==> config.mk <==
export PLATFORM = asap7
export DESIGN_NAME = coin_vend_ctrl
export DESIGN_NICKNAME = d
export VERILOG_FILES = /design/src/rtl/coin_vend_ctrl.sv
export SDC_FILE = /design/constraint.sdc
export NUM_CORES = 1
export LEC_CHECK = 0
export ABC_AREA = 0
export BUFFER_PORTS_ARGS = -buffer_cell BUFx2_ASAP7_75t_R
export CAP_MARGIN = 10
export CORE_MARGIN = 2
export CORE_UTILIZATION = 40
export CORNER = WC
export DETAILED_ROUTE_END_ITERATION = 10
export SYNTH_ARGS = -nofsm -noshare
export SYNTH_HDL_FRONTEND = slang
export SYNTH_SLANG_ARGS = --single-unit
==> constraint.sdc <==
# times in ps, capacitances in fF
create_clock -name clk -period 660 [get_ports clk]
set_input_delay 165 -clock clk [delete_from_list [all_inputs] [get_ports clk]]
set_output_delay 165 -clock clk [all_outputs]
set_load 1 [all_outputs]
==> src/rtl/coin_vend_ctrl.sv <==
// Coin acceptor / vending controller: credits single coin edges, dispenses at PRICE, pays change greedily.
// All outputs registered: coin credit visible one cycle after its edge; dispense one cycle after busy rises.
module coin_vend_ctrl #(
  parameter int unsigned PRICE      = 35,
  parameter int unsigned MAX_CREDIT = 100,
  parameter int unsigned WIDTH      = 8
) (
  input  logic             clk,
  input  logic             reset,
  input  logic             nickel,
  input  logic             dime,
  input  logic             quarter,
  input  logic             cancel,
  output logic [WIDTH-1:0] count,
  output logic             dispenseNoBalance,
  output logic             dispenseBalance,
  output logic             returnQuarter,
  output logic             returnDime,
  output logic             returnNickel,
  output logic             coinReject,
  output logic             busy
);
  localparam int unsigned     W1      = WIDTH + 1;
  localparam logic [W1-1:0]   PRICE_X = W1'(PRICE);
  localparam logic [W1-1:0]   MAX_X   = W1'(MAX_CREDIT);
  localparam logic [WIDTH-1:0] PRICE_C = WIDTH'(PRICE);
  localparam logic [WIDTH-1:0] C25     = WIDTH'(25);
  localparam logic [WIDTH-1:0] C10     = WIDTH'(10);
  localparam logic [WIDTH-1:0] C5      = WIDTH'(5);

  typedef enum logic [1:0] {IDLE, ACCUM, DISPENSE, CHANGE} state_t;

  state_t           state_q, state_d;
  logic [2:0]       prev_q, prev_d;
  logic [2:0]       coin_lvl, coin_edge;
  logic [WIDTH-1:0] count_q, count_d;
  logic [WIDTH-1:0] change_coin;
  logic [W1-1:0]    coin_val, sum;
  logic             dnb_q, dnb_d, db_q, db_d;
  logic             rq_q, rq_d, rd_q, rd_d, rn_q, rn_d;
  logic             rej_q, rej_d, busy_q, busy_d;

  assign coin_lvl  = {quarter, dime, nickel};
  assign coin_edge = coin_lvl & ~prev_q;

  always_comb begin
    state_d     = state_q;
    prev_d      = coin_lvl;
    count_d     = count_q;
    dnb_d       = 1'b0;
    db_d        = 1'b0;
    rq_d        = 1'b0;
    rd_d        = 1'b0;
    rn_d        = 1'b0;
    rej_d       = 1'b0;
    change_coin = '0;
    coin_val    = '0;
    case (coin_edge)
      3'b001:  coin_val = W1'(5);
      3'b010:  coin_val = W1'(10);
      3'b100:  coin_val = W1'(25);
      default: coin_val = '0;
    endcase
    // Widened by one bit so the ceiling check cannot wrap.
    sum = {1'b0, count_q} + coin_val;

    case (state_q)
      IDLE, ACCUM: begin
        if (coin_edge != 3'b000) begin
          if ($countones(coin_edge) != 1 || sum > MAX_X) begin
            rej_d = 1'b1;
          end else begin
            count_d = sum[WIDTH-1:0];
            state_d = (sum >= PRICE_X) ? DISPENSE : ACCUM;
          end
        end else if (cancel && state_q == ACCUM) begin
          state_d = CHANGE;
        end
      end
      DISPENSE: begin
        rej_d = |coin_edge;
        if (count_q == PRICE_C) begin
          dnb_d   = 1'b1;
          count_d = '0;
          state_d = IDLE;
        end else begin
          db_d    = 1'b1;
          count_d = count_q - PRICE_C;
          state_d = CHANGE;
        end
      end
      CHANGE: begin
        rej_d = |coin_edge;
        if (count_q >= C25) begin
          rq_d        = 1'b1;
          change_coin = C25;
        end else if (count_q >= C10) begin
          rd_d        = 1'b1;
          change_coin = C10;
        end else begin
          rn_d        = 1'b1;
          change_coin = C5;
        end
        count_d = count_q - change_coin;
        if (count_d == '0) state_d = IDLE;
      end
      default: state_d = IDLE;
    endcase

    busy_d = (state_d == DISPENSE) || (state_d == CHANGE);
  end

  always_ff @(posedge clk) begin
    if (reset) begin
      state_q <= IDLE;
      prev_q  <= coin_lvl;
      count_q <= '0;
      dnb_q   <= 1'b0;
      db_q    <= 1'b0;
      rq_q    <= 1'b0;
      rd_q    <= 1'b0;
      rn_q    <= 1'b0;
      rej_q   <= 1'b0;
      busy_q  <= 1'b0;
    end else begin
      state_q <= state_d;
      prev_q  <= prev_d;
      count_q <= count_d;
      dnb_q   <= dnb_d;
      db_q    <= db_d;
      rq_q    <= rq_d;
      rd_q    <= rd_d;
      rn_q    <= rn_d;
      rej_q   <= rej_d;
      busy_q  <= busy_d;
    end
  end

  assign count             = count_q;
  assign dispenseNoBalance = dnb_q;
  assign dispenseBalance   = db_q;
  assign returnQuarter     = rq_q;
  assign returnDime        = rd_q;
  assign returnNickel      = rn_q;
  assign coinReject        = rej_q;
  assign busy              = busy_q;
endmodule
==> run metrics, run 1 <==
outcome completed; number of clock buffers inserted by TritonCTS 3; total instance count after detailed placement 316; first-iteration detailed-routing DRC count 76; share of the core filled with cells 48.8%; grt M3 use 9.98%; leading post-synthesis cells by instance count 25 x INVx1_ASAP7_75t_R, 19 x AND2x2_ASAP7_75t_R, 19 x DFFHQNx1_ASAP7_75t_R; Worst Path Required 715 ps; wire length reported by the detailed router 625 um; part of the Yosys area used for sequential elements 20.4%; worst setup slack for register-to-register paths 27 ps; Max-Cap Viols 0; count of H-tree levels built during CTS 1; clock edge transition at the registers on the reported setup and hold paths 60 ps; area of the core 63.8 sq um; peak ir drop on the vdd network 1470 uV; fraction of layout instances using a drive strength above 1 46.4%; count of cells along the worst register-to-register path 13; hold depth 1; area overhead of the layout relative to synthesis 14.8%; number of synthesized register bits 19; M2 track demand over resource 11.4%; Setup Total Neg Slack 0 ps; first-pass GRT wire length 960 um; distinct cell type count of the synthesized netlist 39; post-CTS setup buffer count 0; reg2reg start count[3]; highest clock rate 1580 MHz; cell taking the most area after synthesis DFFHQNx1_ASAP7_75t_R; starting density of the core 42.5%; Worst setup EP type flip-flop; full die area 150 sq um; FFs w/ async S/R, synth 0%; net switching power 101 uW; post-detailed-route count of antenna-violating nets 0; arrival time at the worst endpoint 688 ps; synthesized area per cell 0.117 sq um; cts-stage hold buffer count 0; # IOs 21; width of the die 12.2 um; largest net degree at the start of global routing 15; worst slack, placed -0.594 ps; combinational group share of total power 74.2%; number of gates given a new drive strength after cts 0; total of endpoints with negative setup slack in the final report 0; vias in the first global route 1,900; net count reported at finish 272; grt M4 use 1.38%; vias per cell 6.88; Std-Cell Rows 29; crit-path max FO 4; startpoint class of the critical path flip-flop; Post-Place Cell Area 30.6 sq um; buffer levels on the longest clock path 2; source of the worst hold timing path quarter; switching share of power 42.0%; final critical-path setup slack 26.7 ps; Least-Margin Pin Slew 167 ps; total via count in the routed design 2,207; Post-Syn Instances 231; destination of the worst hold path prev_q[2]; Leak Pwr 379 nW; clk sink count 19; internal cell power 140 uW; count of buffers inserted at the top-level ports 20; DRC errors left 0; hpwl dp 500 um; RSZ-0062 raised after global routing false; pins over their slew limit 0; final instance count without filler cells 321; share of power burned in the clock network 7.4%; Mapped Nets 239; CTS tree built; residual overflow from global routing 0; Synth Warn # 1; Synth top area share 20.4%; GRT Total Usage 4.90%; Syn Std Cell Area 27.1 sq um; highest-utilization routing layer at the global route stage M2; Post-Route Skew 8.88 ps; Most used DFF post-synth DFFHQNx1_ASAP7_75t_R; sequential share of power 18.5%; main area contributors after synthesis DFFHQNx1_ASAP7_75t_R 20%, XNOR2x2_ASAP7_75t_R 9.5%, AND2x2_ASAP7_75t_R 6.1%; type of the most critical hold path primary input to flip-flop; total iterations of the first detailed-routing run 3; Max-slew headroom 47.9%; antenna cell count 0; worst r2r dst state_q[1]; most frequent cell after synthesis INVx1_ASAP7_75t_R; gpl congestion 0.583; clock latency on the worst-skew pair 72 ps; critical path start-end classification flip-flop to flip-flop; time the final worst path needs with I/O delays and setup 633 ps; final clock period utilization by the worst path 96.0%; final instance area 31.1 sq um; power density over cell area 7750 nW/um^2; average routed wire per standard cell 1.95 um; CTS Root Cell BUFx2_ASAP7_75t_R; final hold violation count 0; Die Span Y 12.2 um
==> cells in the final DEF (no fill, tap or decap), types with 2 or more instances in the layout <==
cell and n:
OA211x2_ASAP7_75t_R 11, NAND2x1_ASAP7_75t_R 12, BUFx3_ASAP7_75t_R 2, AOI21x1_ASAP7_75t_R 5, XOR2x2_ASAP7_75t_R 2, OR5x1_ASAP7_75t_R 3, INVx1_ASAP7_75t_R 25, OAI21x1_ASAP7_75t_R 5
AND2x2_ASAP7_75t_R 19, OR3x1_ASAP7_75t_R 10, BUFx2_ASAP7_75t_R 47, XNOR2x2_ASAP7_75t_R 16, AO21x1_ASAP7_75t_R 14, AO221x1_ASAP7_75t_R 3, DFFHQNx1_ASAP7_75t_R 19, OR2x2_ASAP7_75t_R 7
AOI221x1_ASAP7_75t_R 3, AND3x1_ASAP7_75t_R 13, AOI211x1_ASAP7_75t_R 3, OR4x1_ASAP7_75t_R 6, AO32x1_ASAP7_75t_R 6, AOI22x1_ASAP7_75t_R 4, FAx1_ASAP7_75t_R 2, OA21x2_ASAP7_75t_R 7
AND4x1_ASAP7_75t_R 4, NOR2x1_ASAP7_75t_R 2
==> through the flow <==
stage	total power, mW	hold slack [ps]
2_1_floorplan	0.197	119
3_3_place_gp	0.223	136
3_5_place_dp	0.223	136
4_1_cts	0.240	91.8
5_1_grt	0.251	87.0
6_report	0.241	94.0
==> state kept, by name, indices dropped and copies added, names as in the netlist <==
| name | count |
|---|---|
| count | 8 |
| dispenseBalance | 1 |
| coinReject | 1 |
| state_q | 2 |
| returnDime | 1 |
| returnQuarter | 1 |
| dispenseNoBalance | 1 |
| prev_q | 3 |
| returnNickel | 1 |
==> cell families (layout without fill, tap and decap cells) <==
logic type,Yosys count,in the layout,share of synthesized area (%)
DFF,19,19,20.4
adders and majority gates,3,3,1.99
and+or+nand+nor,81,81,27.7
AOI/OAI and AO/OA,66,66,29.5
buffers and inverters,44,76,9.73
xor gates and xnor gates,18,18,10.6
==> critical path, cell delays in order, from the launching register on <==
cell and delay, ps:
DFFHQNx1_ASAP7_75t_R 105, BUFx3_ASAP7_75t_R 43, OAI21x1_ASAP7_75t_R 21, AND3x1_ASAP7_75t_R 48, INVx1_ASAP7_75t_R 24, AO21x1_ASAP7_75t_R 41, FAx1_ASAP7_75t_R 36, XNOR2x2_ASAP7_75t_R 63
XNOR2x2_ASAP7_75t_R 47, OR3x1_ASAP7_75t_R 25, INVx1_ASAP7_75t_R 11, AO221x1_ASAP7_75t_R 59, OA211x2_ASAP7_75t_R 67, AOI211x1_ASAP7_75t_R 24
==> power by group through the flow <==
stage,logic (mW),clock network [mW],registers [mW]
final,0.179,0.0178,0.0446
after detailed placement,0.177,0,0.0463
after global placement,0.177,0,0.0463
after CTS,0.177,0.0180,0.0450
after global routing,0.187,0.0191,0.0450
after floorplan,0.155,0,0.0426
==> worst max-delay path by stage <==
stage,to,startpoint,slack [ps],cells past startpoint
after floorplan,state_q[1],count[4],6,14
after global placement,count[5],dime,2,10
after detailed placement,count[5],dime,-0.6,10
after CTS,state_q[1],count[3],9,13
after global routing,state_q[1],count[4],12,13
final,state_q[1],count[3],27,13
==> per-layer routing <==
metal | up-vias | routed length (um)
M1 | 878 | -
M2 | 1191 | 249
M3 | 128 | 308
M4 | 10 | 61
M5 | 0 | 6
M6 | 0 | 0
M7 | - | 0
==> area by class of cell <==
type                            count  area [sq um]
Clock buffer                        4         0.423
Fill cell                         375          32.7
Inverter                           26          1.15
Multi-Input combinational cell    168          18.9
Sequential cell                    19          5.54
Tap cell                           58          1.69
Timing Repair Buffer               46          3.38
No activity file was read; power rests on OpenSTA's default activity.
==> inputs of run 2 (changes only) <==
- CORE_UTILIZATION: 40 -> 45
- PLACE_DENSITY: unset -> 0.68
==> run 2 against run 1 <==
Die area is 7.6% lower. Routed wire length is 7.0% lower. Critical path type unchanged. Clock skew is 2.0 ps lower. Sequential cell count stayed put. Via count is 0.77% higher. Clock power hardly changed. Maximum frequency is 1.0% lower.
==> run metrics, run 2 (synthesis gave the netlist of run 1 again) <==
outcome completed; CTS Root Cell BUFx2_ASAP7_75t_R; final hold violation count 0 (unchanged); vias per cell 6.99 (+1.7%); # IOs 21 (unchanged); Post-Route Skew 6.93 ps (-1.95 ps); total of endpoints with negative setup slack in the final report 0 (unchanged); count of buffer and inverter cells on the critical path 2 (-1); hpwl dp 477 um (-4.6%); peak ir drop on the vdd network 1680 uV (+14%); clock edge transition at the registers on the reported setup and hold paths 58 ps (-2 ps); source of the worst hold timing path quarter; post-CTS setup buffer count 0 (unchanged); final clock period utilization by the worst path 96.9% (+0.97 points); Max-slew headroom 51.8% (+3.9 points); Least-Margin Pin Slew 154 ps (-12.5 ps); switching share of power 42.1% (+0.10 points); CP max-delay cell DFFHQNx1_ASAP7_75t_R; total iterations of the first detailed-routing run 2 (-1); Worst Path Required 714 ps (about the same); share of the core filled with cells 53.5% (+4.7 points); clk sink count 19 (unchanged); startpoint class of the critical path flip-flop; family with the most delay on the worst path compound AO/OA/AOI/OAI gates; Max-Cap Viols 0 (unchanged); max reg flops 8 (unchanged); count of H-tree levels built during CTS 1 (unchanged); cts-stage hold buffer count 0 (unchanged); highest clock rate 1560 MHz (-1.0%); net switching power 101 uW (-0.37%); post-detailed-route count of antenna-violating nets 0 (unchanged); sequential share of power 18.6% (about the same); worst r2r dst state_q[1]; Worst setup EP type flip-flop; count of buffers inserted at the top-level ports 20 (unchanged); pins over their slew limit 0 (unchanged); buffer levels on the longest clock path 2 (unchanged); cell chain of the critical path OR2x2 -> AO21x1 -> AND3x1 -> INVx1 -> AO21x1 -> FAx1 -> XNOR2x2 -> XNOR2x2 -> OR3x1 -> INVx1 -> AO221x1 -> OA211x2 -> AOI211x1; internal cell power 138 uW (-0.79%); Post-Place Cell Area 30.6 sq um (about the same); full die area 138 sq um (-7.6%); worst setup slack for register-to-register paths 20 ps (-6 ps); Leak Pwr 377 nW (-0.53%); final instance area 31.0 sq um (-0.37%); reg2reg start count[3]; destination of the worst hold path prev_q[2]; fraction of layout instances using a drive strength above 1 46.2% (-0.20 points); combinational group share of total power 73.9% (-0.3 points); vias in the first global route 1,909 (+0.47%); CTS tree built; largest net degree at the start of global routing 15 (unchanged); area of the core 58.0 sq um (-9.2%); first-iteration detailed-routing DRC count 40 (-47%); RSZ-0062 raised after global routing false; DRC errors left 0 (unchanged); gpl congestion 0.549 (-5.8%); antenna cell count 0 (unchanged); area overhead of the layout relative to synthesis 14.4%; Std-Cell Rows 28 (-3.4%); peak per-stage delay on the critical path 111 ps (+6 ps); Die Span Y 11.8 um (-3.9%); number of gates given a new drive strength after cts 0 (unchanged); total via count in the routed design 2,224 (+0.77%); share of power burned in the clock network 7.4% (about the same); post-layout power 240 uW (-0.61%); routed length on M4 55 um (-9.8%); M2 Routed Length 233 um (-6.4%); arrival time at the worst endpoint 694 ps (+6 ps); leading cell type in the layout, fill and taps excluded BUFx2_ASAP7_75t_R; residual overflow from global routing 0 (unchanged); average routed wire per standard cell 1.83 um (-6.2%); net count reported at finish 271 (-0.37%); power density over cell area 7730 nW/um^2 (-0.24%); number of clock buffers inserted by TritonCTS 3 (unchanged); type of the most critical hold path primary input to flip-flop; critical path start-end classification flip-flop to flip-flop; most frequent cells in the layout 45 x BUFx2_ASAP7_75t_R, 25 x INVx1_ASAP7_75t_R, 19 x AND2x2_ASAP7_75t_R, 19 x DFFHQNx1_ASAP7_75t_R, 16 x XNOR2x2_ASAP7_75t_R; hold depth 1 (unchanged); M3 layer wire length in the routed design 284 um (-7.8%); wire length reported by the detailed router 581 um (-7.0%); time the final worst path needs with I/O delays and setup 640 ps (+6.43 ps); count of cells along the worst register-to-register path 13 (unchanged); clock latency on the worst-skew pair 72 ps (about the same); width of the die 11.8 um (-3.9%); starting density of the core 46.8% (+4.3 points); crit-path max FO 5 (+1); GRT Total Usage 5.08% (+0.18 points); first-pass GRT wire length 920 um (-4.2%)
[run 2: worst max-delay path by stage]
stage	slack, ps	startpoint	end	depth (start not counted)
floorplan	6	count[4]	state_q[1]	14
global placement	0.9	dime	count[5]	10
detailed placement	-2	dime	count[4]	10
CTS	21	count[3]	state_q[1]	13
global route	0.1	count[3]	state_q[1]	13
finish	20	count[3]	state_q[1]	13
[run 2: cell type report]
type                            count  area, sq um
Clock buffer                        4        0.423
Fill cell                         332         27.0
Inverter                           26         1.15
Multi-Input combinational cell    168         18.9
Sequential cell                    19         5.54
Tap cell                           56         1.63
Timing Repair Buffer               45         3.32
[run 2: layer usage]
layer	vias up	share of wire [%]	track usage, %
M3	127	49	10.3
M1	876	-	-
M2	1211	40	11.9
M7	-	0	0
M5	0	1.4	1.01
M4	10	9.5	1.31
M6	0	0	0
[run 2: through the flow]
step / setup TNS [ps] / instances / worst slack, ps / hold slack (ps)
2_1_floorplan: 0 / 231 / 5.99 / 119
3_3_place_gp: 0 / 314 / 0.877 / 136
3_5_place_dp: -3.46 / 314 / -1.58 / 137
4_1_cts: 0 / 318 / 20.7 / 91.4
5_1_grt: 0 / 318 / 0.106 / 88.6
6_report: 0 / 318 / 20.2 / 92.2
[run 2: power by group through the flow]
stage / Combinational [mW] / Sequential, mW / Clock, mW
after floorplan: 0.155 / 0.0426 / 0
after global placement: 0.176 / 0.0458 / 0
after detailed placement: 0.176 / 0.0459 / 0
after CTS: 0.177 / 0.0447 / 0.0179
after global routing: 0.185 / 0.0453 / 0.0188
final: 0.177 / 0.0447 / 0.0178
==> inputs of run 3 (changes only) <==
==> constraint.sdc (replaced) <==
# times in ps, capacitances in fF
create_clock -name clk -period 660 [get_ports clk]
set_input_delay 33 -clock clk [delete_from_list [all_inputs] [get_ports clk]]
set_output_delay 33 -clock clk [all_outputs]
set_load 1 [all_outputs]
==> run 3 against run 2 <==
Clock skew rose by 1.0 ps. First-iteration DRC count rose by 78%. Sequential power rose by 3%. Via count fell by 0.76%. Utilization fell by 0.93 points. Non-clock buffer count fell by 5. Count of clock-buffer cells in the layout did not move. Sequential cell count did not move. Die area did not move. Critical path depth did not move. Final area fell by 1.7%. Combinational power fell by 3%.
==> run metrics, run 3 (synthesis gave the netlist of run 1 again) <==
outcome completed; count of H-tree levels built during CTS 1 (unchanged); first-pass GRT wire length 932 um (+1.3%); final hold violation count 0 (unchanged); most frequent cells in the layout 44 x BUFx2_ASAP7_75t_R, 25 x INVx1_ASAP7_75t_R, 19 x AND2x2_ASAP7_75t_R, 19 x DFFHQNx1_ASAP7_75t_R, 16 x XNOR2x2_ASAP7_75t_R; wire length reported by the detailed router 585 um (+0.69%); final instance area 30.5 sq um (-1.7%); CTS tree built; hpwl dp 458 um (-4.0%); CTS Root Cell BUFx2_ASAP7_75t_R; total iterations of the first detailed-routing run 4 (+2); vias per cell 7.05 (+0.82%); net switching power 98.9 uW (-1.9%); Worst Path Required 706 ps (-8 ps); arrival time at the worst endpoint 682 ps (-12 ps); gpl congestion 0.570 (+3.8%); Setup Total Neg Slack 0 ps (unchanged); worst slack, placed 31.8 ps (+33.4 ps); sequential share of power 19.9% (+1.3 points); largest net degree at the start of global routing 15 (unchanged); pins over their slew limit 0 (unchanged); clk sink count 19 (unchanged); crit-path max FO 5 (unchanged); max reg flops 8 (unchanged); total of endpoints with negative setup slack in the final report 0 (unchanged); time the final worst path needs with I/O delays and setup 636 ps (-3.27 ps); RSZ-0062 raised after global routing false; post-detailed-route count of antenna-violating nets 0 (unchanged); Max-slew headroom 49.9% (-1.9 points); average routed wire per standard cell 1.87 um (+2.3%); post-layout power 232 uW (-3.2%); GRT Total Usage 5.16% (+0.075 points); Worst setup EP type flip-flop; share of power burned in the clock network 5.8% (-1.6 points); M2 Routed Length 230 um (-1.3%); fraction of layout instances using a drive strength above 1 45.1% (-1.0 points); highest clock rate 1570 MHz (+0.51%); Max-Cap Viols 0 (unchanged); internal cell power 133 uW (-4.1%); M3 layer wire length in the routed design 283 um (-0.35%); Least-Margin Pin Slew 160 ps (+5.97 ps); power density over cell area 7610 nW/um^2 (-1.5%); Std-Cell Rows 28 (unchanged); number of clock buffers inserted by TritonCTS 3 (unchanged); Post-Place Cell Area 29.6 sq um (-3.2%); Leak Pwr 364 nW (-3.5%); critical path start-end classification flip-flop to flip-flop; combinational group share of total power 74.3% (+0.4 points); count of filler cells inserted in the layout 314 (-5.4%); clock latency on the worst-skew pair 71 ps (about the same); final critical-path setup slack 23.5 ps (+3.27 ps); peak ir drop on the vdd network 1760 uV (+5.0%); starting density of the core 46.8% (unchanged); residual overflow from global routing 0 (unchanged); antenna cell count 0 (unchanged); area overhead of the layout relative to synthesis 12.4%; vias in the first global route 1,931 (+1.2%); net count reported at finish 266 (-1.8%); count of buffers inserted at the top-level ports 20 (unchanged); full die area 138 sq um (unchanged); first-iteration detailed-routing DRC count 71 (+78%); final clock period utilization by the worst path 96.4% (-0.50 points); width of the die 11.8 um (unchanged); clock edge transition at the registers on the reported setup and hold paths 56 ps (-2 ps); area of the core 58.0 sq um (unchanged); DRC errors left 0 (unchanged); leading cell type in the layout, fill and taps excluded BUFx2_ASAP7_75t_R; buffer levels on the longest clock path 2 (unchanged); Post-Route Skew 7.96 ps (+1.04 ps); worst setup slack for register-to-register paths 24 ps (+3 ps); routed length on M4 61 um (+11%); startpoint class of the critical path flip-flop; total via count in the routed design 2,207 (-0.76%); type of the most critical hold path primary input to flip-flop; Die Span Y 11.8 um (unchanged); # IOs 21 (unchanged); switching share of power 42.6% (+0.55 points)
run 3: changes by cell type in the layout (fill, tap and decap cells not counted), sizes merged:
cell	delta
BUF	-5
run 3: path summary, 6_finish.rpt:
path | from | endpoint | depth (start not counted)
setup / recovery | count[3] | state_q[1] | 13
setup reg to reg | count[3] | state_q[1] | 13
hold reg to reg | state_q[0] | returnQuarter | 2
hold / removal | quarter | prev_q[2] | 3
run 3: worst max-delay path, stage by stage, from the launching register on:
cell,delay [ps]
DFFHQNx1_ASAP7_75t_R,110
OR2x2_ASAP7_75t_R,44
AO21x1_ASAP7_75t_R,25
AND3x1_ASAP7_75t_R,46
INVx1_ASAP7_75t_R,23
AO21x1_ASAP7_75t_R,39
FAx1_ASAP7_75t_R,36
XNOR2x2_ASAP7_75t_R,63
XNOR2x2_ASAP7_75t_R,46
OR3x1_ASAP7_75t_R,25
INVx1_ASAP7_75t_R,11
AO221x1_ASAP7_75t_R,55
OA211x2_ASAP7_75t_R,65
AOI211x1_ASAP7_75t_R,22
run 3: what timing repair did:
action,in CTS,in global routing
setup buffers,0,1
resized for setup,0,0
endpoints found under the setup margin,0,1
hold buffers,7,0
hold endpoints to repair,5,0
run 3: power groups by stage:
stage	clock network [mW]	logic, mW	registers (mW)
2_1_floorplan	0	0.155	0.0426
3_3_place_gp	0	0.170	0.0474
3_5_place_dp	0	0.171	0.0473
4_1_cts	0.0137	0.172	0.0462
5_1_grt	0.0148	0.180	0.0468
6_report	0.0134	0.172	0.0462
run 3: metal layers:
| metal | up-vias | share of wire, % | track usage [%] |
|---|---|---|---|
| M1 | 866 | - | - |
| M2 | 1191 | 39 | 12.1 |
| M3 | 131 | 48 | 10.1 |
| M4 | 19 | 10 | 1.80 |
| M5 | 0 | 1.7 | 0.955 |
| M6 | 0 | 0 | 0 |
| M7 | - | 0 | 0 |
run 3: metrics by stage:
step	hold WS, ps	std cells	util [%]
floorplan	17.0	231	-
global placement	45.5	301	51.1
detailed placement	45.8	301	51.1
CTS	10.9	312	52.4
global route	6.53	313	52.6
finish	12.7	313	52.6
run 3: layout make-up:
| type | count | area, sq um | share of cell area (%) |
|---|---|---|---|
| flip-flops and latches | 19 | 5.54 | 18.2 |
| multi-input cells | 168 | 18.9 | 62.2 |
| well taps | 56 | 1.63 | 5.36 |
| clock buffers | 4 | 0.292 | 0.957 |
| inverters | 26 | 1.15 | 3.78 |
| repair buffers | 40 | 2.92 | 9.57 |
